[src/rtl/id_hazard_scoreboard.sv]
// ID-stage hazard and forwarding scoreboard for a 5-stage pipeline.
// Tracks EX/MEM/WB destinations, raises load-use stalls/bubbles, and registers EX forwarding selects.
module id_hazard_scoreboard #(
  parameter int unsigned CNT_W     = 32,
  parameter bit          WB_BYPASS = 1'b1
) (
  input  logic             i_clk,
  input  logic             i_rst,
  input  logic             i_id_insn_vld,
  input  logic             i_id_is_rs1,
  input  logic             i_id_is_rs2,
  input  logic [4:0]       i_id_rs1_addr,
  input  logic [4:0]       i_id_rs2_addr,
  input  logic [4:0]       i_id_rd_addr,
  input  logic             i_id_rd_wren,
  input  logic             i_id_mem_rden,
  input  logic             i_ex_flush,
  input  logic             i_perf_clr,
  output logic             o_stall,
  output logic             o_id_bubble,
  output logic [1:0]       o_ex_fwd_a_sel,
  output logic [1:0]       o_ex_fwd_b_sel,
  output logic [31:0]      o_busy_mask,
  output logic [CNT_W-1:0] o_stall_cnt,
  output logic [CNT_W-1:0] o_bubble_cnt
);

  localparam int unsigned REG_W  = 5;
  localparam int unsigned NREG   = 32;

  typedef struct packed {
    logic             vld;
    logic [REG_W-1:0] rd;
    logic             ld;
  } slot_t;

  typedef enum logic [1:0] {
    FWD_RF  = 2'd0,
    FWD_MEM = 2'd1,
    FWD_WB  = 2'd2,
    FWD_BYP = 2'd3
  } fwd_sel_e;

  slot_t      s_ex, s_mem, s_wb, s_ex_nxt;
  fwd_sel_e   fwd_a_q, fwd_b_q, fwd_a_nxt, fwd_b_nxt;
  logic [CNT_W-1:0] stall_cnt_q, bubble_cnt_q;

  logic rs1_hit_ex, rs1_hit_mem, rs1_hit_wb;
  logic rs2_hit_ex, rs2_hit_mem, rs2_hit_wb;
  logic load_use, issue;

  function automatic logic rs_hit(input slot_t s, input logic rd_en, input logic [REG_W-1:0] addr);
    return s.vld && rd_en && (addr == s.rd) && (addr != '0);
  endfunction

  // Youngest producer wins; an EX-slot producer will be in MEM when the consumer reaches EX.
  function automatic fwd_sel_e pick_fwd(input logic h_ex, input logic h_mem, input logic h_wb);
    fwd_sel_e sel;
    sel = FWD_RF;
    if (h_ex)
      sel = FWD_MEM;
    else if (h_mem)
      sel = FWD_WB;
    else if (h_wb && WB_BYPASS)
      sel = FWD_BYP;
    return sel;
  endfunction

  function automatic logic [NREG-1:0] slot_onehot(input slot_t s);
    return s.vld ? (NREG'(1) << s.rd) : '0;
  endfunction

  assign rs1_hit_ex  = rs_hit(s_ex,  i_id_is_rs1, i_id_rs1_addr);
  assign rs1_hit_mem = rs_hit(s_mem, i_id_is_rs1, i_id_rs1_addr);
  assign rs1_hit_wb  = rs_hit(s_wb,  i_id_is_rs1, i_id_rs1_addr);
  assign rs2_hit_ex  = rs_hit(s_ex,  i_id_is_rs2, i_id_rs2_addr);
  assign rs2_hit_mem = rs_hit(s_mem, i_id_is_rs2, i_id_rs2_addr);
  assign rs2_hit_wb  = rs_hit(s_wb,  i_id_is_rs2, i_id_rs2_addr);

  // A flush kills the ID instruction, so it never stalls while a redirect is in flight.
  assign load_use    = i_id_insn_vld & s_ex.ld & (rs1_hit_ex | rs2_hit_ex);
  assign o_stall     = load_use & ~i_ex_flush;
  assign o_id_bubble = o_stall | i_ex_flush;
  assign issue       = i_id_insn_vld & ~o_id_bubble;

  always_comb begin
    s_ex_nxt  = '0;
    fwd_a_nxt = FWD_RF;
    fwd_b_nxt = FWD_RF;
    if (issue) begin
      s_ex_nxt.vld = i_id_rd_wren & (i_id_rd_addr != '0);
      s_ex_nxt.rd  = i_id_rd_addr;
      s_ex_nxt.ld  = i_id_mem_rden;
      fwd_a_nxt    = pick_fwd(rs1_hit_ex, rs1_hit_mem, rs1_hit_wb);
      fwd_b_nxt    = pick_fwd(rs2_hit_ex, rs2_hit_mem, rs2_hit_wb);
    end
  end

  always_ff @(posedge i_clk) begin
    if (!i_rst) begin
      s_ex         <= '0;
      s_mem        <= '0;
      s_wb         <= '0;
      fwd_a_q      <= FWD_RF;
      fwd_b_q      <= FWD_RF;
      stall_cnt_q  <= '0;
      bubble_cnt_q <= '0;
    end else begin
      s_wb    <= s_mem;
      s_mem   <= s_ex;
      s_ex    <= s_ex_nxt;
      fwd_a_q <= fwd_a_nxt;
      fwd_b_q <= fwd_b_nxt;
      if (i_perf_clr)
        stall_cnt_q <= '0;
      else if (o_stall && (stall_cnt_q != '1))
        stall_cnt_q <= stall_cnt_q + CNT_W'(1);
      if (i_perf_clr)
        bubble_cnt_q <= '0;
      else if (o_id_bubble && (bubble_cnt_q != '1))
        bubble_cnt_q <= bubble_cnt_q + CNT_W'(1);
    end
  end

  assign o_ex_fwd_a_sel = fwd_a_q;
  assign o_ex_fwd_b_sel = fwd_b_q;
  assign o_busy_mask    = (slot_onehot(s_ex) | slot_onehot(s_mem) | slot_onehot(s_wb)) & ~NREG'(1);
  assign o_stall_cnt    = stall_cnt_q;
  assign o_bubble_cnt   = bubble_cnt_q;

endmodule

[config.mk]
export PLATFORM = asap7
export DESIGN_NAME = id_hazard_scoreboard
export DESIGN_NICKNAME = d
export VERILOG_FILES = /design/src/rtl/id_hazard_scoreboard.sv
export SDC_FILE = /design/constraint.sdc
export NUM_CORES = 1
export LEC_CHECK = 0
export BUFFER_PORTS_ARGS = -buffer_cell BUFx2_ASAP7_75t_R
export CORE_MARGIN = 1
export CORE_UTILIZATION = 60
export CORNER = BC
export CTS_CLUSTER_SIZE = 12
export DETAILED_ROUTE_END_ITERATION = 12
export GPL_TIMING_DRIVEN = 0
export HOLD_SLACK_MARGIN = 15.0
export PLACE_DENSITY = 0.87
export SYNTH_ARGS = -nofsm -noshare
export SYNTH_HDL_FRONTEND = slang
export SYNTH_SLANG_ARGS = --single-unit
[constraint.sdc]
# times in ps, capacitances in fF
create_clock -name i_clk -period 510 [get_ports i_clk]
set_clock_uncertainty 5 [all_clocks]
set_input_delay 25.5 -clock i_clk [delete_from_list [all_inputs] [get_ports i_clk]]
set_output_delay 25.5 -clock i_clk [all_outputs]
set_load 2 [all_outputs]
**After elaboration in Yosys (flattened, before gate mapping)**

Index checks and enable logic that the tools add are counted.

- Register bits after elaboration: 87
- Input port bits: 24
- Output and inout port bits: 102
- Word-level logic and storage cells: 75

- Add/sub/neg operators: 2
- Equal/unequal tests: 8
- Shift operators: 3
- Mux-type cells: 9
- Bitwise gates (word level): 13
- Reductions and logical operators: 27

Operators with widths:

| operator | count |
|---|---|
| 32-bit 2-to-1 mux | 3 |
| 1-bit by 5-bit << shifter with 32-bit output (first input constant) | 3 |
| 32-bit by 1-bit adder with 32-bit output (second input constant) | 2 |
| 32-bit inequality test (second input constant) | 2 |
| 32-bit bitwise OR | 2 |
| 5-bit == test | 6 |
| 1-bit logical AND | 20 |
| 5-bit nonzero test | 3 |
| 2-bit 2-to-1 mux | 4 |
| 3-bit OR reduction | 2 |
| 1-bit AND | 5 |
| 1-bit NOT | 4 |
| 1-bit 2-to-1 mux | 2 |
| 1-bit bitwise OR | 2 |
| 2-bit AND reduction | 1 |
| 2-bit OR reduction | 1 |

**Depth between registers and ports, before layout**

Gate-level depths: netlist of run 1.

- Depth in word-level cells: 11
- Mapped depth: 10
- Gate-level depth less buffers: 7

**Worst setup path before layout of run 1**

Ideal clock, no wire load.

- Path type: flip-flop to flip-flop
- From: register bubble_cnt_q[0] (netlist: o_bubble_cnt[0])
- To: register bubble_cnt_q[22] (netlist: o_bubble_cnt[22])
- Setup time: 15.0 ps
- Data arrival time: 272.5 ps
- Required time: 490.0 ps
- Slack: 217.4 ps
- Cell stages (with the launch flop): 9
- Buffers on the path: 1
- Clock period less this slack: 292.6 ps
- Path through: DFFHQNx1 > OR5x1 > OR5x1 > BUFx3 > OR3x2 > OR3x2 > OA211x2 > XNOR2x2 > AND2x2

- Cells in the longest elaborated chain, start to end: 2
- Elaborated cells between the ends (all ways): 3
- Classes of those cells: add/sub: 1; eq/ne: 1; reduce/logical: 1

RTL lines:

| item | RTL line | RTL |
|---|---|---|
| start, declared | 46 | `logic [CNT_W-1:0] stall_cnt_q, bubble_cnt_q;` |
| start signal, assigned | 121 | `bubble_cnt_q <= bubble_cnt_q + CNT_W'(1);` |
| branches (longest 2 deep; another with 32-bit by 1-bit adder with 32-bit output) | n/a |  |

Several ways; the timed one is not identified.
A chain may end at the register's enable or synchronous reset.

**Worst setup path after layout of run 1**

- From: register bubble_cnt_q[0] (netlist: o_bubble_cnt[0])
- To: register bubble_cnt_q[23] (netlist: o_bubble_cnt[23])

The elaborated chain is that of the path after synthesis.

==> results of run 1 <==
worst max-delay path: cells and delay by family (launching register included):
family,cells,cell delay [ps]
and+or+nand+nor,4,150
buffers and inverters,3,65
AOI/OAI and AO/OA,2,32
DFF,1,51
layer usage:
metal	wire, µm	share of wire	global-route usage	up-vias
M2	619	0.35	0.2710	3383
M5	68	0.038	0.03873	0
M7	0	0	0	-
M6	0	0	0	0
M1	-	-	-	2503
M4	182	0.10	0.03110	101
M3	903	0.51	0.2544	477
cell usage after synthesis:
master and instances:
BUFx6f 1, AND4x1 25, DFFHQNx1 87, OR5x1 13
XNOR2x2 18, XOR2x2 21, OAI21x1 17, OA21x2 10
OR3x4 2, AO21x1 45, OR2x2 10, AND2x2 40
OA211x2 24, XNOR2x1 1, INVx1 101, NAND3x1 2
AO222x2 2, TIELOx1 1, AOI211x1 3, OR3x2 2
AND5x1 1, BUFx2 24, OR2x4 1, NOR2x1 17
OR4x1 19, AOI221x1 2, NOR3x1 7, OR3x1 18
BUFx3 7, NAND2x1 12, AO31x2 1, AND3x1 58
AO22x1 26, OA31x2 1, AOI21x1 9
worst max-delay path by stage:
stage / startpoint / end / slack (ps) / cells after the start
finish: o_bubble_cnt[0] / o_bubble_cnt[23] / 194 / 9
global route: o_bubble_cnt[0] / o_bubble_cnt[3] / 188 / 9
CTS: s_ex[1] / o_stall / 198 / 7
detailed placement: o_bubble_cnt[0] / o_bubble_cnt[23] / 198 / 9
global placement: o_bubble_cnt[0] / o_bubble_cnt[23] / 200 / 9
floorplan: o_bubble_cnt[0] / o_bubble_cnt[22] / 217 / 8
kinds of logic (layout without fill, tap and decap cells):
group / after synthesis / in the layout
XOR/XNOR: 40 / 40
AND/OR/NAND/NOR: 227 / 227
flip-flops: 87 / 87
AO/OA/AOI/OAI: 140 / 140
buffers and inverters: 133 / 302
other: 1 / 1
power by group through the flow:
stage               clock (W)  sequential, W  combinational [W]
floorplan                   0       0.000268          0.0000265
CTS                  0.000200       0.000258          0.0000411
finish               0.000200       0.000258          0.0000416
detailed placement          0       0.000268          0.0000367
global placement            0       0.000268          0.0000362
global route         0.000208       0.000258          0.0000431
cell type report:
cell class | count | area [µm²] | area share
multi-input cells | 407 | 44.08 | 0.4780
flip-flops and latches | 87 | 25.37 | 0.2751
repair buffers | 153 | 11.15 | 0.1210
inverters | 101 | 4.418 | 0.04791
plain buffers | 32 | 2.508 | 0.02720
well taps | 82 | 2.391 | 0.02593
clock buffers | 14 | 2.056 | 0.02230
clock inverters | 2 | 0.1895 | 0.002056
tie cells | 1 | 0.04374 | 0.0004744
stage by stage:
| step | cells | instance area [µm²] |
|---|---|---|
| floorplan | 628 | 76.41 |
| global placement | 833 | 87.77 |
| detailed placement | 833 | 87.77 |
| CTS | 879 | 92.20 |
| global route | 879 | 92.20 |
| finish | 879 | 92.20 |
what timing repair did:
action                                 4_1_cts  5_1_grt
endpoints found under the hold margin       28        0
hold buffers                                30        0
setup buffers                                0        0
state kept, by name, indices dropped and copies added (netlist names):
signal / count
o_ex_fwd_b_sel: 2
s_ex: 7
o_stall_cnt: 32
o_bubble_cnt: 32
s_wb: 6
s_mem: 6
o_ex_fwd_a_sel: 2
==> results.md, run 1 <==
- Run status: finished clean
- Placement Setup Slack: 197.7 ps
- Warnings from Yosys: 1
- RePlAce Congestion: 0.5726
- Share of the synthesized area in the top cell type: 0.3320
- Crit path arrival time: 352 ps
- Combinational share of power: 0.083
- Share of layout cells above drive strength 1: 0.4178
- Worst slew pin tran: 55.21 ps
- Max Fclk: 3166 MHz
- Worst reg2reg path endpoint: o_bubble_cnt[23]
- RR Startpoint: o_bubble_cnt[0]
- Hold path start: i_id_insn_vld
- 1st-iter DRT viols: 146
- Setup-failing EPs final: 0
- Area Growth Syn to Fin: 20.66%
- Final Critical Period: 315.8 ps
- Max Root-Sink Buffers: 2
- NetSw: 0.0001150 W
- Nets: 816
- Switching share of power: 0.2303
- PwrDens: 5415 mW/mm²
- Flop pwr share: 0.517
- CP max stage delay: 51 ps
- Simple-Gate Fraction of Synth Area: 0.2841
- TritonCTS clock tree: built
- Post-synthesis adder-cell area fraction: 0
- Wirelength per Cell: 2.018 µm
- Peak supply drop: 0.004497 V
- Max FO, Critical Path: 10
- Crit Path Class: flip-flop to flip-flop
- Vias in the first global route: 6117
- CP dominant cell by count: BUFx3
- Clock sink total: 87
- Clock share of power: 0.400
- Final setup margin: 194.2 ps
- Cell taking the most area after synthesis: DFFHQNx1
- Worst Hold End: o_ex_fwd_b_sel[0]
- #FFs+latches synth: 87
- Clock slew at reported path FFs: 21 ps
- Cell-internal power: 0.0003842 W
- Hold_ws: 18.40 ps
- Fin Setup TNS: 0 ps
- Commonest non-fill, non-tap cells in the layout: BUFx2, INVx1, DFFHQNx1
- CP max stage cell: DFFHQNx1
- Post-Synthesis Cell Area: 76.41 µm²
- Synth Instances: 628
- DRT Pass-1 Iters: 4
- Worst min-delay path category: input pin to flip-flop
- Worst relative slew slack: 0.8275
- Largest net degree at the start of global routing: 15
- Fill cells: 616
- Die height: 13.29 µm
- RSZ-0062 raised after global routing: no
- Worst skew pair latency: 49 ps
- Hpwl dp: 1327 µm
- Die width: 13.29 µm
- Inserted Diodes: 0
- Compound-gate portion of the synthesized area: 0.2085
- Final max-slew violation count: 0
- Congestion Overflow GR: 0
- Row count: 41
- Via density: 7.354
- XOR/XNOR share of the synthesized area: 0.08414
- IO Count: 126
- Pwr Total: 0.0004993 W
- CP Capture Type: flip-flop
- Distinct cells, synth: 35
- Worst setup SP type: flip-flop
- Antenna Violating Nets Remaining: 0
- DRC: 0
- Mean Syn Cell Area: 0.1217 µm²
- Post-Syn Nets: 652
- Seq/Total Area, Yosys: 0.3320
- CTS resizes: 0
- Hold Violations, Final: 0
- Gr usage total: 0.1220
- Main combinational cell family by area after synthesis: simple AND/OR/NAND/NOR gates
- Routed Wire Length: 1774 µm
- Total CTS buffers: 9
- Critical path cell sequence: OR5x1 > OR5x1 > BUFx3 > OR3x2 > OR3x2 > OAI21x1 > BUFx3 > BUFx3 > OA211x2
- Top cells by area, synth: DFFHQNx1, AND3x1, INVx1
- Initial Util: 0.6146
- Post-route clock period utilization: 0.6193
- Worst-case reg-to-reg path depth: 9
- Most common cell after layout, fill and taps aside: BUFx2
- IO buf count: 123
- # H-tree levels: 3
- Reg2Reg Setup Slack: 194 ps
- Finished Core Util: 0.7416
- Max cap viols: 0
- Global-route wire length before repair: 2854 µm
- Total die area: 176.5 µm²
- Via Count: 6464
- Hold Path Stages: 4
- Core ar.: 124.3 µm²
- Required time of the critical path: 546 ps
- Leakage power: 62.12 nW
- CTS root buffer: BUFx4
(Power assumes the default switching activity.)
==> run 2: changes to the inputs <==
- ABC_AREA: not set -> 1
- CORE_UTILIZATION: 60 -> 53
- PLACE_DENSITY: 0.87 -> 0.8
- clock period: 510 -> 260 ps (I/O delays scaled with it)
==> run 2 against run 1 <==
Sequential share of layout area decreased by 6.6 points. Utilization decreased by 11 points. Setup slack got worse by 190 ps. Non-clock buffer count increased by 44. Total power increased by 84%. Sequential power increased by 96%. Via count increased by 26%. Count of clock-buffer cells in the layout decreased by 2. Global-route usage decreased by 1.3 points. Largest power group unchanged.
==> results.md, run 2 <==
- RR Startpoint: s_ex[4]
- DRT Pass-1 Iters: 4 (unchanged)
- #FFs+latches synth: 87 (unchanged)
- CP max stage cell: DFFHQNx2
- Commonest cells post-synth: INVx1, NAND2x1, NOR2x1
- Post-Syn Nets: 909 (+39%)
- Via density: 6.876 (-6.5%)
- Most common cell in the netlist: INVx1
- Post-Synthesis Cell Area: 103.2 µm² (+35%)
- Worst slew pin tran: 60.98 ps (+5.768 ps)
- Most common cell after layout, fill and taps aside: BUFx2
- Via Count: 8176 (+26%)
- Reg2Reg Setup Slack: 8 ps (-186 ps)
- CP Capture Type: primary output
- Worst skew pair latency: 50 ps (+2 ps)
- Run status: finished clean
- Worst reg2reg path endpoint: o_stall_cnt[24]
- CP max stage delay: 52 ps (about the same)
- Cell family with the largest share of critical-path delay: simple AND/OR/NAND/NOR gates
- Max FO, Critical Path: 4 (-6)
- Clock sink total: 87 (unchanged)
- 1st-iter DRT viols: 177 (+21%)
- Total die area: 254.5 µm² (+44%)
- Fin cells: 1189 (+35%)
- Critical path cell sequence: INVx2 > NAND2x1 > NOR2x1 > NAND2x1 > NOR2x2 > NAND2x2 > INVx2 > OAI21x1 > NAND2x2 > BUFx2
- Main flop type after synthesis: DFFHQNx1
- TritonCTS clock tree: built
- Clock slew at reported path FFs: 23 ps (about the same)
- Setup-failing EPs final: 0 (unchanged)
- Worst setup SP type: flip-flop
- Peak supply drop: 0.002820 V (-37%)
- Worst-case reg-to-reg path depth: 11 (+2)
- Final max-slew violation count: 0 (unchanged)
- Congestion Overflow GR: 0 (unchanged)
- Routed Wire Length: 2238 µm (+26%)
- DRC: 0 (unchanged)
- Share of the synthesized area in the top cell type: 0.2458 (-0.08617)
- Required time of the critical path: 242 ps (-304 ps)
- Area Growth Syn to Fin: 17.76%
- Die height: 15.95 µm (+20%)
- Hold path start: i_id_rd_addr[4]
- Switching share of power: 0.2773 (+0.04703)
- Max cap viols: 0 (unchanged)
- Hold Path Stages: 6 (+2)
- Commonest non-fill, non-tap cells in the layout: BUFx2, INVx1, NAND2x1
- Flop pwr share: 0.550 (+0.033)
- RePlAce Congestion: 0.6241 (+9.0%)
- Initial Util: 0.5400 (-0.07455)
- Mean Syn Cell Area: 0.1166 µm² (-4.2%)
- Hold Violations, Final: 0 (unchanged)
- Worst relative slew slack: 0.8094 (-0.01802)
- Hold_ws: 16.69 ps (-1.712 ps)
- Die width: 15.95 µm (+20%)
- Top cells by area, synth: DFFHQNx1, NAND2x1, AOI21x1
- # H-tree levels: 3 (unchanged)
- PwrDens: 7571 mW/mm² (+40%)
- Pwr Total: 0.0009201 W (+84%)
- Leakage power: 79.96 nW (+29%)
- Hpwl dp: 1687 µm (+27%)
- Fin Setup TNS: 0 ps (unchanged)
- IO Count: 126 (unchanged)
- Nets: 1106 (+36%)
- Row count: 51 (+24%)
- Final Critical Period: 252.7 ps
- Synth Instances: 885 (+41%)
- Placed Area: 114.9 µm² (+31%)
- Vias in the first global route: 7714 (+26%)
- Cell-internal power: 0.0006649 W (+73%)
- Dpl cells: 1107 (+33%)
- Total CTS buffers: 9 (unchanged)
- Post-route clock period utilization: 0.9721
- Largest net degree at the start of global routing: 15 (unchanged)
- Share of flip-flops with an asynchronous set or reset: 0 (unchanged)
- Wirelength per Cell: 1.882 µm (-6.7%)
- Warnings from Yosys: 1 (unchanged)
- Core ar.: 191.1 µm² (+54%)
- Clock share of power: 0.325 (-0.075)
- Final instance area: 121.5 µm² (+32%)
- Crit path arrival time: 235 ps (-117 ps)
- Worst min-delay path category: input pin to flip-flop
- Share of layout cells above drive strength 1: 0.3450 (-0.07283)
- Max Root-Sink Buffers: 2 (unchanged)
- Worst path bufs/invs: 3 (unchanged)
- Max Fclk: 3957 MHz
- Global-route wire length before repair: 3577 µm (+25%)
- Cell taking the most area after synthesis: DFFHQNx1
- Worst Hold End: s_ex[5]
- Distinct cells, synth: 39 (+11%)
- Inserted Diodes: 0 (unchanged)
- IO buf count: 120 (-2.4%)
- CTS root buffer: BUFx4
- Gr usage total: 0.1086 (-0.01340)
- Crit Path Class: flip-flop to primary output
- NetSw: 0.0002552 W (+120%)
- Seq/Total Area, Yosys: 0.2458 (-0.08617)
- Combinational share of power: 0.125 (+0.042)
- RSZ-0062 raised after global routing: yes
- Antenna Violating Nets Remaining: 0 (unchanged)
-- run 2: cell types whose count changed after synthesis, moves of 14 or more --
cell,delta
AND3x1,+27
AO21x1,-36
AO22x1,-24
AOI21x1,+70
NAND2x1,+97
NAND2x2,+14
NAND3x1,+15
NOR2x1,+78
OA211x2,-21
OAI21x1,+27
OR4x1,-16
XOR2x2,+32
-- run 2: metrics by stage --
step | setup slack, ps | utilization
CTS | 3.371 | 0.6335
detailed placement | -0.01255 | 0.6014
global route | -2.704 | 0.6359
finish | 7.251 | 0.6359
global placement | 1.003 | 0.6014
floorplan | 24.29 | -
-- run 2: metal layers --
layer | track usage | wire length [µm] | share of wire | vias up
M1 | - | - | - | 3288
M6 | 0 | 0 | 0 | 0
M3 | 0.2237 | 1094 | 0.49 | 525
M5 | 0.03031 | 88 | 0.039 | 0
M7 | 0 | 0 | 0 | -
M2 | 0.2441 | 827 | 0.37 | 4269
M4 | 0.02808 | 227 | 0.10 | 94
-- run 2: how the worst max path moves through the flow --
stage / start / cells after the start / end
final: s_ex[6] / 10 / o_id_bubble
after global routing: s_ex[6] / 10 / o_id_bubble
after CTS: o_bubble_cnt[0] / 9 / o_bubble_cnt[11]
after detailed placement: s_ex[6] / 12 / o_stall_cnt[15]
after global placement: s_ex[6] / 12 / o_stall_cnt[15]
after floorplan: s_ex[6] / 12 / o_stall_cnt[15]
-- run 2: kinds of logic (layout without fill, tap and decap cells) --
| group | Yosys count | after routing | share of synthesized area |
|---|---|---|---|
| AOI/OAI and AO/OA | 163 | 163 | 0.1859 |
| and+or+nand+nor | 414 | 414 | 0.3878 |
| DFF | 87 | 87 | 0.2458 |
| other | 1 | 1 | 0.0004238 |
| xor gates and xnor gates | 58 | 58 | 0.09014 |
| buffers and inverters | 162 | 364 | 0.08986 |
-- run 2: power groups by stage --
stage	sequential [W]	clock, W	combinational (W)
floorplan	0.000526	0	0.0000758
global placement	0.000527	0	0.0000965
detailed placement	0.000527	0	0.0000969
CTS	0.000506	0.000301	0.000114
global route	0.000506	0.000316	0.000119
finish	0.000506	0.000299	0.000115
-- run 2: repair_timing --
action                                  4_1_cts  5_1_grt
endpoints found under the setup margin       20       57
gates resized for setup                       3        4
setup buffers                                 2        4
pin swaps                                     1        2
endpoints found under the hold margin        24        0
hold buffers                                 60        0
-- run 2: area by class of cell --
cell class | instances | area (µm²)
tie cells | 1 | 0.04374
well taps | 102 | 2.974
clock inverters | 4 | 0.3645
fillers | 1088 | 69.58
inverters | 119 | 5.336
flip-flops and latches | 87 | 25.40
plain buffers | 43 | 4.068
repair buffers | 186 | 13.65
multi-input cells | 635 | 68.51
clock buffers | 12 | 1.181
-- run 2: worst reg2reg max path, stage by stage (launching register included) --
cell and delay [ps]:
DFFHQNx1 44, BUFx4f 23, AND2x2 23, AOI211x1 12, NAND2x1 9, NOR2x1 13, OAI21x1 21, BUFx3 23
AOI21x1 20, BUFx6f 24, OAI21x1 15, AOI21x1 9
